### src/rtl/one_wire_bit_engine_if.sv
// Command/response handshake and open-drain pad signals between the
// 1-Wire command sequencer (master) and the bit-slot engine (slave).
interface one_wire_bit_engine_if;
  logic       cmd_valid;
  logic       cmd_ready;
  logic [1:0] cmd_op;
  logic       tx_bit;
  logic [7:0] tx_byte;
  logic       rsp_valid;
  logic       rsp_bit;
  logic [7:0] rsp_byte;
  logic       presence;
  logic       rsp_err;
  logic       data_in;
  logic       data_out;
  logic       data_oe;

  modport master (
    output cmd_valid, cmd_op, tx_bit, tx_byte, data_in,
    input  cmd_ready, rsp_valid, rsp_bit, rsp_byte, presence, rsp_err,
           data_out, data_oe
  );

  modport slave (
    input  cmd_valid, cmd_op, tx_bit, tx_byte, data_in,
    output cmd_ready, rsp_valid, rsp_bit, rsp_byte, presence, rsp_err,
           data_out, data_oe
  );
endinterface

### src/rtl/one_wire_bit_engine.sv
// 1-Wire bit-slot engine: turns reset / bit / byte requests into exact
// open-drain bus waveforms and returns presence, sampled bits and bytes.
module one_wire_bit_engine #(
  parameter int CLKS_PER_US = 50
) (
  input logic                  clk,
  input logic                  rst_n,
  one_wire_bit_engine_if.slave bus
);
  localparam int N  = CLKS_PER_US;
  localparam int CW = $clog2(480 * N) + 1;
  typedef logic [CW-1:0] cnt_t;

  // Terminal counts are "length - 1": the counter restarts at 0 on phase entry.
  localparam cnt_t RST_END    = cnt_t'(480 * N - 1);
  localparam cnt_t PRES_AT    = cnt_t'(70 * N - 1);
  localparam cnt_t W0_LOW_END = cnt_t'(60 * N - 1);
  localparam cnt_t W0_REL_END = cnt_t'(10 * N - 1);
  localparam cnt_t W1_LOW_END = cnt_t'(6 * N - 1);
  localparam cnt_t W1_REL_END = cnt_t'(64 * N - 1);
  localparam cnt_t W0_SAMP    = cnt_t'(15 * N - 1);
  localparam cnt_t W1_SAMP    = cnt_t'(9 * N - 1);

  typedef enum logic [2:0] {
    IDLE, RST_LOW, RST_REL, SLOT_LOW, SLOT_REL
  } state_t;

  state_t     state;
  cnt_t       cnt;
  logic [1:0] sync;
  logic       oe, ready, rvld, rbit, pres, err, samp, is_byte;
  logic [7:0] rbyte, tx_sh, rx_sh;
  logic [2:0] slots_left;

  // tx_sh[0] is the type of the slot in flight: 1 = write-1/read, 0 = write-0.
  wire slot_one = tx_sh[0];

  always_ff @(posedge clk or negedge rst_n) begin
    if (!rst_n) begin
      state      <= IDLE;
      cnt        <= '0;
      sync       <= 2'b11;
      oe         <= 1'b0;
      ready      <= 1'b1;
      rvld       <= 1'b0;
      rbit       <= 1'b0;
      rbyte      <= 8'h00;
      pres       <= 1'b0;
      err        <= 1'b0;
      samp       <= 1'b0;
      is_byte    <= 1'b0;
      tx_sh      <= 8'h00;
      rx_sh      <= 8'h00;
      slots_left <= 3'd0;
    end else begin
      sync <= {sync[0], bus.data_in};
      rvld <= 1'b0;
      if (state != IDLE) cnt <= cnt + 1'b1;
      case (state)
        IDLE: if (bus.cmd_valid && ready) begin
          cnt        <= '0;
          oe         <= 1'b1;
          ready      <= 1'b0;
          is_byte    <= (bus.cmd_op == 2'd3);
          slots_left <= (bus.cmd_op == 2'd3) ? 3'd7 : 3'd0;
          case (bus.cmd_op)
            2'd0:    tx_sh <= 8'h00;
            2'd1:    tx_sh <= {7'd0, bus.tx_bit};
            2'd2:    tx_sh <= 8'h01;
            default: tx_sh <= bus.tx_byte;
          endcase
          state <= (bus.cmd_op == 2'd0) ? RST_LOW : SLOT_LOW;
        end
        RST_LOW: if (cnt == RST_END) begin
          state <= RST_REL;
          cnt   <= '0;
          oe    <= 1'b0;
        end
        RST_REL: begin
          if (cnt == PRES_AT) pres <= ~sync[1];
          if (cnt == RST_END) begin
            state <= IDLE;
            ready <= 1'b1;
            rvld  <= 1'b1;
            err   <= ~sync[1];
          end
        end
        SLOT_LOW: begin
          // A write-0 slot reaches its sample point while still driving low.
          if (!slot_one && cnt == W0_SAMP) samp <= sync[1];
          if (cnt == (slot_one ? W1_LOW_END : W0_LOW_END)) begin
            state <= SLOT_REL;
            cnt   <= '0;
            oe    <= 1'b0;
          end
        end
        SLOT_REL: begin
          if (slot_one && cnt == W1_SAMP) samp <= sync[1];
          if (cnt == (slot_one ? W1_REL_END : W0_REL_END)) begin
            if (slots_left == 3'd0) begin
              state <= IDLE;
              ready <= 1'b1;
              rvld  <= 1'b1;
              if (is_byte) rbyte <= {samp, rx_sh[7:1]};
              else         rbit  <= samp;
            end else begin
              slots_left <= slots_left - 1'b1;
              tx_sh      <= {1'b0, tx_sh[7:1]};
              rx_sh      <= {samp, rx_sh[7:1]};
              state      <= SLOT_LOW;
              cnt        <= '0;
              oe         <= 1'b1;
            end
          end
        end
        default: state <= IDLE;
      endcase
    end
  end

  assign bus.cmd_ready = ready;
  assign bus.rsp_valid = rvld;
  assign bus.rsp_bit   = rbit;
  assign bus.rsp_byte  = rbyte;
  assign bus.presence  = pres;
  assign bus.rsp_err   = err;
  assign bus.data_oe   = oe;
  assign bus.data_out  = ~oe;
endmodule
### src/flat_wrapper.sv
// flat-port wrapper written by rule: the top's interface ports become plain ports
module one_wire_bit_engine_flat 
#(
  parameter int CLKS_PER_US = 50
)
  (clk, rst_n, bus_cmd_valid, bus_cmd_op, bus_tx_bit, bus_tx_byte, bus_data_in, bus_cmd_ready, bus_rsp_valid, bus_rsp_bit, bus_rsp_byte, bus_presence, bus_rsp_err, bus_data_out, bus_data_oe);
  one_wire_bit_engine_if bus_i ();
  input logic clk;
  input logic rst_n;
  input wire logic [$bits(bus_i.cmd_valid)-1:0] bus_cmd_valid;
  input wire logic [$bits(bus_i.cmd_op)-1:0] bus_cmd_op;
  input wire logic [$bits(bus_i.tx_bit)-1:0] bus_tx_bit;
  input wire logic [$bits(bus_i.tx_byte)-1:0] bus_tx_byte;
  input wire logic [$bits(bus_i.data_in)-1:0] bus_data_in;
  output wire logic [$bits(bus_i.cmd_ready)-1:0] bus_cmd_ready;
  output wire logic [$bits(bus_i.rsp_valid)-1:0] bus_rsp_valid;
  output wire logic [$bits(bus_i.rsp_bit)-1:0] bus_rsp_bit;
  output wire logic [$bits(bus_i.rsp_byte)-1:0] bus_rsp_byte;
  output wire logic [$bits(bus_i.presence)-1:0] bus_presence;
  output wire logic [$bits(bus_i.rsp_err)-1:0] bus_rsp_err;
  output wire logic [$bits(bus_i.data_out)-1:0] bus_data_out;
  output wire logic [$bits(bus_i.data_oe)-1:0] bus_data_oe;
  assign bus_i.cmd_valid = bus_cmd_valid;
  assign bus_i.cmd_op = bus_cmd_op;
  assign bus_i.tx_bit = bus_tx_bit;
  assign bus_i.tx_byte = bus_tx_byte;
  assign bus_i.data_in = bus_data_in;
  assign bus_cmd_ready = bus_i.cmd_ready;
  assign bus_rsp_valid = bus_i.rsp_valid;
  assign bus_rsp_bit = bus_i.rsp_bit;
  assign bus_rsp_byte = bus_i.rsp_byte;
  assign bus_presence = bus_i.presence;
  assign bus_rsp_err = bus_i.rsp_err;
  assign bus_data_out = bus_i.data_out;
  assign bus_data_oe = bus_i.data_oe;
  one_wire_bit_engine #(.CLKS_PER_US(CLKS_PER_US)) u_core (.clk(clk), .rst_n(rst_n), .bus(bus_i));
endmodule
### config.mk
export PLATFORM = ihp-sg13g2
export DESIGN_NAME = one_wire_bit_engine_flat
export DESIGN_NICKNAME = d
export VERILOG_FILES = /design/src/rtl/one_wire_bit_engine_if.sv /design/src/rtl/one_wire_bit_engine.sv /design/src/flat_wrapper.sv
export SDC_FILE = /design/constraint.sdc
export NUM_CORES = 1
export LEC_CHECK = 0
export BUFFER_PORTS_ARGS = -buffer_cell sg13g2_buf_1
export CORE_UTILIZATION = 31
export DETAILED_ROUTE_END_ITERATION = 10
export PLACE_DENSITY = 0.58
export SETUP_SLACK_MARGIN = 0.1
export SLEW_MARGIN = 20
export SYNTH_ARGS = -nofsm -noshare
export SYNTH_HDL_FRONTEND = slang
export SYNTH_SLANG_ARGS = --single-unit
### constraint.sdc
create_clock -name clk -period 4.6 [get_ports clk]
set_input_delay 1.38 -clock clk [delete_from_list [all_inputs] [get_ports clk]]
set_output_delay 1.38 -clock clk [all_outputs]
set_load 0.01 [all_outputs]
==> flow_metrics.py, run 1 <==
metrics = {
    "run_status": {
        "outcome": "finished clean",
    },
    "yosys": {
        "synthTopCellsByArea": "dfrbpq_1, mux2_1, o21ai_1, a21oi_1, nor2_1",
        "synth.top_cell.area_share": 0.514,
        "yosys_warnings": 1,
        "ys_types": 34,
        "yosys_most_used_dff": "dfrbpq_1",
        "ys_seq_area_frac": 0.514,
        "synthesis.nets": 324,
        "synthCells": 309,
        "synth.largest_area_cell": "dfrbpq_1",
        "syn_avg_cell_area_sq_um": 17.0,
        "synth_most_common_cell": "dfrbpq_1",
        "synth_common_cells": "dfrbpq_1, nor2_1, o21ai_1",
        "syn_area_sq_mm": 0.00524,
        "synth-seq-cells": 55,
    },
    "routing": {
        "drt-initial-drc-count": 120,
        "post-route-drc-count": 0,
        "dr.pass1.iters": 4,
        "viasPerCell": 6.58,
        "wl_per_cell_um": 27.8,
        "antenna_left": 0,
        "wl_mm": 9.76,
        "vias": 2311,
    },
    "layout": {
        "stdcell_area_sq_mm": 0.00555,
        "fin_util": 0.333,
        "antenna_cells": 0,
        "final_nets": 367,
        "area_delta_synth_final_pct": 5.95,
        "drive_above_1_share": 0.0456,
    },
    "cts": {
        "clk-insertion-delay-late_ps": 240,
        "numClockSinks": 55,
        "clk_transition_reported_paths_ps": 50,
        "ctsRootBufferMaster": "buf_4",
        "clock_path_buffers": 2,
        "cts_tree": "done",
        "cts_buffers": 9,
        "cts_setup_buffers": 0,
        "holdBufCountCts": 0,
        "cts_resized": 0,
        "ctsHtreeMaxLevel": 3,
    },
    "grt": {
        "first_global_vias": 2403,
        "grt_overflow": 0,
        "grt.total_usage": 0.0508,
        "grt_pass1_wl_mm": 15.4,
        "grt_max_degree": 9,
        "antenna_found_initial": 0,
    },
    "power_and_ir_drop": {
        "seqPwrFrac": 0.763,
        "p_leak_nw": 707,
        "clockPowerShare": 0.215,
        "power_density_mw_per_mm2": 149,
        "intPower_mw": 0.707,
        "p_total_mw": 0.825,
        "peakVddDrop_v": 0.00343,
        "pwr-share-comb": 0.023,
        "p_switching_mw": 0.117,
        "p_sw_frac": 0.142,
    },
    "die": {
        "fp.dieArea_sq_mm": 0.0272,
        "start_util": 0.315,
        "die_y_um": 165,
        "ios": 30,
        "core_area_sq_mm": 0.0167,
        "fp-row-count": 34,
        "chipWidth_um": 165,
        "taps": 0,
    },
    "worst_setup_path": {
        "crit_type": "input port to flop",
        "crit_slowest_cell": "a221oi_1",
        "crit_family": "buffers and inverters",
        "cp-start-kind": "input port",
        "slowest_delay_ps": 340,
        "critPathMaxFanout": 8,
        "cp.required_ps": 4710,
        "path_cells": "buf_1, nand2_1, and2_1, a221oi_1, buf_1, buf_1, nor2_1, a21oi_1",
        "worstSetupEndpointType": "flop",
        "cp.arrival_ps": 2570,
        "path_buf_inv": 3,
        "path_common_cell": "buf_1",
    },
    "timing": {
        "drv_fanout": 0,
        "fmax_mhz": 406,
        "hold_viol_final": 0,
        "min_period_ps": 2460,
        "worst_slack_ps": 2140,
        "rsz0062_at_grt": "no",
        "relSlewSlack": 0.793,
        "maxSlewViolCount": 0,
        "fin_worst_skew_ps": 8.76,
        "worstMarginPinSlew_ps": 520,
        "setup_viol": 0,
        "post-route-period-util": 0.535,
        "fin_tns_setup_ps": 0,
    },
    "flow_run": {
        "cap_violations": 0,
    },
    "placement": {
        "postPlaceCellArea_sq_mm": 0.00542,
        "dp_hpwl_mm": 7.51,
        "gp_congestion": 0.493,
        "place_ws_ps": 1860,
        "port_buffers": 29,
    },
    "worst_hold_path": {
        "worstHoldPathType": "flop to flop",
    },
}
[flip-flops by register name (all words and copies together) (netlist names)]
register,cells
u_core.bus.data_oe,1
u_core.slots_left,3
u_core.bus.presence,1
u_core.bus.rsp_bit,1
u_core.bus.rsp_valid,1
u_core.cnt,16
u_core.tx_sh,8
u_core.state,3
u_core.bus.rsp_err,1
u_core.sync,2
u_core.rx_sh,7
u_core.bus.cmd_ready,1
u_core.samp,1
u_core.is_byte,1
u_core.bus.rsp_byte,8
[power groups by stage]
stage	Clock [mW]	Sequential [mW]	Combinational, mW
6_report	0.177	0.629	0.0188
5_1_grt	0.198	0.628	0.0212
4_1_cts	0.182	0.629	0.0190
3_5_place_dp	0	0.638	0.0189
3_3_place_gp	0	0.638	0.0189
2_1_floorplan	0	0.638	0.00698
[cells by family (layout without fill, tap and decap cells)]
logic type	after synthesis	count (layout)	synth area share
and+or+nand+nor	120	120	0.210
buffers and inverters	35	77	0.0533
xor gates and xnor gates	4	4	0.0111
DFF	55	55	0.514
AOI/OAI and AO/OA	76	76	0.146
muxes	19	19	0.0658
[area by class of cell]
class,instances,area (sq um)
Clock inverter,1,5.44
Multi-Input combinational cell,219,2270
Inverter,17,92.5
Clock buffer,9,131
Sequential cell,55,2690
Timing Repair Buffer,50,363
Fill cell,1119,11100
[per-layer routing]
metal / track usage / routed length [um] / vias up
Metal1: - / - / 1214
Metal2: 0.120 / 4860 / 1055
Metal3: 0.0866 / 4690 / 40
Metal4: 0 / 186 / 2
Metal5: 0 / 19 / -
[layout by cell type, fill, tap and decap left out, drive strengths merged, types with 5 or more instances in the layout]
cell type | netlist | final
buf | 18 | 59
dfrbpq | 55 | 55
nor2 | 29 | 29
o21ai | 28 | 28
nand2 | 28 | 28
a21oi | 25 | 25
mux2 | 19 | 19
inv | 17 | 18
a22oi | 11 | 11
nor3 | 10 | 10
nor2b | 9 | 9
nor4 | 9 | 9
and2 | 7 | 7
a221oi | 7 | 7
nand4 | 6 | 6
nand3 | 6 | 6
nand2b | 5 | 5
a21o | 5 | 5
[per-stage QoR]
stage	cells	hold slack, ps
2_1_floorplan	309	184
3_5_place_dp	341	187
4_1_cts	351	201
5_1_grt	351	206
3_3_place_gp	341	190
6_report	351	198
[path summary, 6_finish.rpt]
check	from	to	slack [ps]	cells past startpoint
worst min-delay path	u_core.sync[0]	u_core.sync[1]	200	0
worst min register to register	u_core.sync[0]	u_core.sync[1]	200	0
max in group asynchronous	rst_n	u_core.tx_sh[4]	2330	4
min in group asynchronous	rst_n	u_core.cnt[2]	1440	1
worst max register to register	u_core.tx_sh[0]	u_core.tx_sh[3]	2440	9
worst max-delay path	bus_cmd_valid	u_core.tx_sh[3]	2140	8
Power figures use the tool's default switching activity.
==> run 2: changes to the inputs <==
--- a/config.mk
+++ b/config.mk
@@ -5,10 +5,11 @@
 export SDC_FILE = /design/constraint.sdc
 export NUM_CORES = 1
 export LEC_CHECK = 0
+export ABC_AREA = 1
 export BUFFER_PORTS_ARGS = -buffer_cell sg13g2_buf_1
 export CORE_UTILIZATION = 31
 export DETAILED_ROUTE_END_ITERATION = 10
-export PLACE_DENSITY = 0.58
+export PLACE_DENSITY = 0.59
 export SETUP_SLACK_MARGIN = 0.1
 export SLEW_MARGIN = 20
 export SYNTH_ARGS = -nofsm -noshare
==> constraint.sdc (replaced) <==
create_clock -name clk -period 2.23 [get_ports clk]
set_input_delay 0.669 -clock clk [delete_from_list [all_inputs] [get_ports clk]]
set_output_delay 0.669 -clock clk [all_outputs]
set_load 0.01 [all_outputs]
==> flow_metrics.py, run 2 <==
metrics = {
    "run_status": {
        "outcome": "finished clean",
    },
    "yosys": {
        "synth-seq-cells": 55,
        "synth.largest_area_cell": "dfrbpq_1",
        "synthTopCellsByArea": "dfrbpq_1, nand2_1, o21ai_1, inv_1, nor2_1",
        "ys_types": 30,
        "synth_most_common_cell": "nand2_1",
        "syn_avg_cell_area_sq_um": 14.4,
        "yosys_warnings": 1,
        "yosys_most_used_dff": "dfrbpq_1",
        "ys_seq_area_frac": 0.505,
        "synth_common_cells": "nand2_1, dfrbpq_1, inv_1",
        "synthesis.nets": 385,
        "synth.top_cell.area_share": 0.505,
        "syn_area_sq_mm": 0.00533,
        "synthCells": 370,
    },
    "routing": {
        "drt-initial-drc-count": 101,
        "viasPerCell": 6.23,
        "post-route-drc-count": 0,
        "vias": 2624,
        "drt-metal2-wl_mm": 4.69,
        "antenna_left": 0,
        "wl_per_cell_um": 23.4,
        "dr_wl_metal3_mm": 4.74,
        "dr.pass1.iters": 4,
        "wl_mm": 9.86,
        "routed-wl-metal4_um": 410,
    },
    "power_and_ir_drop": {
        "p_sw_frac": 0.137,
        "p_leak_nw": 704,
        "pwr-share-comb": 0.017,
        "p_switching_mw": 0.232,
        "peakVddDrop_v": 0.00490,
        "power_density_mw_per_mm2": 296,
        "clockPowerShare": 0.213,
        "intPower_mw": 1.47,
        "p_total_mw": 1.70,
        "seqPwrFrac": 0.770,
    },
    "die": {
        "die_y_um": 166,
        "ios": 30,
        "taps": 0,
        "chipWidth_um": 166,
        "fp-row-count": 34,
        "core_area_sq_mm": 0.0168,
        "fp.dieArea_sq_mm": 0.0276,
        "start_util": 0.318,
    },
    "timing": {
        "worstMarginPinSlew_ps": 342,
        "relSlewSlack": 0.864,
        "drv_fanout": 0,
        "rsz0062_at_grt": "no",
        "fin_tns_setup_ps": 0,
        "maxSlewViolCount": 0,
        "setup_viol": 0,
        "fmax_mhz": 593,
        "min_period_ps": 1690,
        "fin_worst_skew_ps": 9.84,
        "post-route-period-util": 0.756,
        "hold_viol_final": 0,
    },
    "cts": {
        "clk_transition_reported_paths_ps": 50,
        "numClockSinks": 55,
        "clk-insertion-delay-late_ps": 240,
        "cts_resized": 0,
        "cts_buffers": 9,
        "ctsRootBufferMaster": "buf_4",
        "cts_setup_buffers": 0,
        "cts_tree": "done",
        "clock_path_buffers": 2,
        "holdBufCountCts": 0,
        "ctsHtreeMaxLevel": 3,
    },
    "layout": {
        "antenna_cells": 0,
        "final_common_cell": "nand2_1",
        "final_nets": 437,
        "fillCellCount": 1117,
        "largest_reg_flops": 16,
        "layout_common_cells": "nand2_1, dfrbpq_1, inv_1",
        "drive_above_1_share": 0.0689,
        "regMostFlops": "u_core.cnt",
        "area_delta_synth_final_pct": 7.72,
    },
    "worst_setup_path": {
        "critPathMaxFanout": 7,
        "worstSetupEndpointType": "flop",
        "crit_type": "flop to flop",
        "cp.required_ps": 2330,
        "cp-start-kind": "flop",
        "cp.arrival_ps": 1790,
    },
    "grt": {
        "grt_max_degree": 9,
        "use_metal3": 0.0851,
        "busiest_layer": "Metal2",
        "antenna_found_initial": 0,
        "grt.total_usage": 0.0497,
        "use_metal2": 0.116,
        "grt_overflow": 0,
        "first_global_vias": 2719,
        "grt_pass1_wl_mm": 16.3,
        "use_metal4": 0.00131,
    },
    "flow_run": {
        "cap_violations": 0,
    },
    "worst_hold_path": {
        "worstHoldPathType": "flop to flop",
    },
    "placement": {
        "gp_congestion": 0.522,
        "dp_hpwl_mm": 7.81,
        "port_buffers": 29,
    },
}
## run 2: final timing paths
| kind | from | to | slack (ps) | cells past startpoint |
|---|---|---|---|---|
| min | u_core.sync[0] | u_core.sync[1] | 200 | 0 |
| max in group asynchronous | rst_n | u_core.cnt[2] | 1040 | 3 |
| max reg2reg | u_core.state[1] | u_core.tx_sh[1] | 540 | 11 |
| min reg2reg | u_core.sync[0] | u_core.sync[1] | 200 | 0 |
| max | u_core.state[1] | u_core.tx_sh[1] | 540 | 11 |
| min in group asynchronous | rst_n | u_core.tx_sh[5] | 720 | 1 |
## run 2: logic make-up after synthesis
kind of cell    synth area share
compound gates             0.124
xor+xnor                  0.0190
buf+inv                   0.0701
flops                      0.505
mux                       0.0102
simple gates               0.271
## run 2: layer usage
layer	part of all wire	vias up
Metal4	0.042	2
Metal1	-	1348
Metal5	0.0011	-
Metal3	0.48	53
Metal2	0.48	1221
## run 2: layout make-up
class                           instances  area (sq um)  share of cell area
Sequential cell                        55          2690               0.469
Multi-Input combinational cell        256          2270               0.394
Timing Repair Buffer                   48           350              0.0609
Inverter                               52           299              0.0521
Clock buffer                            9           131              0.0227
Clock inverter                          1          5.44            0.000947
## run 2: worst max-delay path: stages, from the launching register on
cell and delay [ps]:
dfrbpq_1 250, nor2_2 150, inv_1 70, nor2_1 170, inv_1 140, nor2_1 160
inv_1 80, nand2_1 40, nand2_1 100, buf_1 150, buf_1 140, o21ai_1 110
## run 2: power by group through the flow
stage | clock, mW | sequential (mW) | combinational, mW
floorplan | 0 | 1.33 | 0.00539
global placement | 0 | 1.33 | 0.0298
detailed placement | 0 | 1.33 | 0.0300
CTS | 0.373 | 1.31 | 0.0302
global route | 0.403 | 1.31 | 0.0334
finish | 0.362 | 1.31 | 0.0295
## run 2: through the flow
stage / utilization / area [sq um] / hold WS (ps) / std cells / setup slack, ps
finish: 0.342 / 5750 / 198 / 421 / 543
global route: 0.342 / 5750 / 211 / 421 / 341
CTS: 0.342 / 5750 / 200 / 421 / 544
detailed placement: 0.334 / 5610 / 186 / 411 / 557
global placement: 0.334 / 5610 / 186 / 411 / 619
floorplan: - / 5330 / 184 / 370 / 918
==> run 3: changes to the inputs <==
==> constraint.sdc (replaced) <==
create_clock -name clk -period 1.4 [get_ports clk]
set_input_delay 0.42 -clock clk [delete_from_list [all_inputs] [get_ports clk]]
set_output_delay 0.42 -clock clk [all_outputs]
set_load 0.01 [all_outputs]
==> flow_metrics.py, run 3 (synthesized netlist as in run 2, its figures left out) <==
metrics = {
    "routing": {
        "wl_mm": 10.8,
        "viasPerCell": 5.84,
        "antenna_left": 0,
        "dr.pass1.iters": 4,
        "vias": 2832,
        "drt-initial-drc-count": 176,
        "wl_per_cell_um": 22.2,
        "post-route-drc-count": 0,
    },
    "cts": {
        "clk-insertion-delay-late_ps": 240,
        "clk_transition_reported_paths_ps": 50,
        "ctsHtreeMaxLevel": 3,
        "holdBufCountCts": 0,
        "clock_path_buffers": 2,
        "ctsRootBufferMaster": "buf_4",
        "cts_buffers": 9,
        "cts_tree": "done",
        "numClockSinks": 55,
    },
    "timing": {
        "rsz0062_at_grt": "yes",
        "maxSlewViolCount": 0,
        "hold_viol_final": 0,
        "min_period_ps": 1330,
        "setup_viol": 0,
        "relSlewSlack": 0.864,
        "fin_worst_skew_ps": 11.6,
        "post-route-period-util": 0.947,
        "drv_fanout": 0,
        "fmax_mhz": 754,
        "worstMarginPinSlew_ps": 341,
    },
    "grt": {
        "grt.total_usage": 0.0515,
        "grt_max_degree": 9,
        "grt_pass1_wl_mm": 16.6,
        "antenna_found_initial": 0,
        "first_global_vias": 2757,
        "grt_overflow": 0,
    },
    "power_and_ir_drop": {
        "intPower_mw": 2.36,
        "p_sw_frac": 0.135,
        "clockPowerShare": 0.210,
        "p_switching_mw": 0.368,
        "power_density_mw_per_mm2": 420,
        "seqPwrFrac": 0.769,
        "p_leak_nw": 669,
        "peakVddDrop_v": 0.00988,
        "pwr-share-comb": 0.021,
    },
    "layout": {
        "fin_cells": 485,
        "antenna_cells": 0,
        "largest_reg_flops": 16,
        "regMostFlops": "u_core.cnt",
        "area_delta_synth_final_pct": 21.6,
        "stdcell_area_sq_mm": 0.00649,
        "final_nets": 501,
        "drive_above_1_share": 0.202,
        "layout_common_cells": "buf_1, nand2_1, o21ai_1",
        "final_common_cell": "buf_1",
    },
    "die": {
        "die_y_um": 166,
        "fp.dieArea_sq_mm": 0.0276,
        "fp-row-count": 34,
        "start_util": 0.318,
        "chipWidth_um": 166,
        "core_area_sq_mm": 0.0168,
        "ios": 30,
        "taps": 0,
    },
    "placement": {
        "port_buffers": 29,
        "placed_cells": 444,
        "gp_congestion": 0.509,
        "postPlaceCellArea_sq_mm": 0.00594,
        "dp_hpwl_mm": 8.25,
    },
    "worst_hold_path": {
        "worstHoldPathType": "flop to flop",
    },
    "worst_setup_path": {
        "critPathMaxFanout": 8,
        "cp.arrival_ps": 1450,
        "crit_type": "flop to flop",
        "cp.required_ps": 1520,
        "worstSetupEndpointType": "flop",
        "cp-start-kind": "flop",
    },
    "run_status": {
        "outcome": "finished clean",
    },
    "flow_run": {
        "cap_violations": 0,
    },
}
run 3: cell count changes in the layout (fill, tap and decap cells not counted), moves of 3 or more:
| cell | delta |
|---|---|
| buf_2 | +12 |
| inv_2 | +11 |
| buf_8 | +5 |
| buf_4 | +4 |
| inv_1 | -11 |
| dfrbpq_1 | -14 |
| dfrbpq_2 | +14 |
| nor3_2 | +3 |
| nand2_1 | -10 |
| nor2_2 | +8 |
| nand2_2 | +10 |
| buf_1 | +43 |
| nor3_1 | -3 |
| nor2_1 | -8 |
run 3: worst paths after layout:
check                                     start                    to  slack, ps  cells after the start
min in group asynchronous                 rst_n    u_core.bus.rsp_bit        510                      1
worst min-delay path             u_core.sync[0]        u_core.sync[1]        200                      0
worst max-delay path            u_core.tx_sh[0]         u_core.cnt[1]         70                      9
worst max register to register  u_core.tx_sh[0]         u_core.cnt[1]         70                      9
worst min register to register   u_core.sync[0]        u_core.sync[1]        200                      0
max in group asynchronous                 rst_n  u_core.slots_left[0]        600                      2
run 3: what timing repair did:
action,4_1_cts,5_1_grt
setup endpoints to repair,31,46
pin swaps,3,20
gates resized for setup,12,46
setup buffers,6,25
run 3: power by group through the flow:
stage	clock [mW]	sequential [mW]	combinational (mW)
after floorplan	0	2.12	0.00857
after global placement	0	2.12	0.0566
after detailed placement	0	2.12	0.0575
after CTS	0.589	2.09	0.0576
after global routing	0.637	2.09	0.0637
final	0.573	2.09	0.0565
run 3: layout make-up:
cell class	instances	area [sq um]
Clock inverter	1	5.44
Clock buffer	9	131
Multi-Input combinational cell	256	2360
Inverter	52	319
Timing Repair Buffer	112	947
Fill cell	1077	10300
Sequential cell	55	2720
run 3: critical path, stage by stage, from the launching register on:
cell	delay, ps
dfrbpq_2	240
xnor2_1	170
nand2_1	100
nor2_2	50
nand3_1	170
a21oi_2	120
nand3_1	130
buf_2	140
nand2b_1	50
o21ai_1	50
run 3: per-layer routing:
layer / vias to the layer above / share of wire / global-route usage / wire length [um]
Metal5: - / 0 / 0 / 0
Metal1: 1468 / - / - / -
Metal2: 1280 / 0.51 / 0.128 / 5490
Metal3: 84 / 0.44 / 0.0829 / 4700
Metal4: 0 / 0.053 / 0 / 576
run 3: through the flow:
stage / utilization / setup TNS [ps] / power, mW / hold WS, ps / setup slack (ps)
global route: 0.387 / -61.2 / 2.79 / 206 / -23.6
detailed placement: 0.354 / -6.39 / 2.17 / 188 / -6.39
finish: 0.387 / 0 / 2.72 / 201 / 74.5
CTS: 0.367 / 0 / 2.74 / 201 / 73.0
global placement: 0.354 / -20.8 / 2.17 / 186 / -20.8
floorplan: - / 0 / 2.13 / 184 / 126
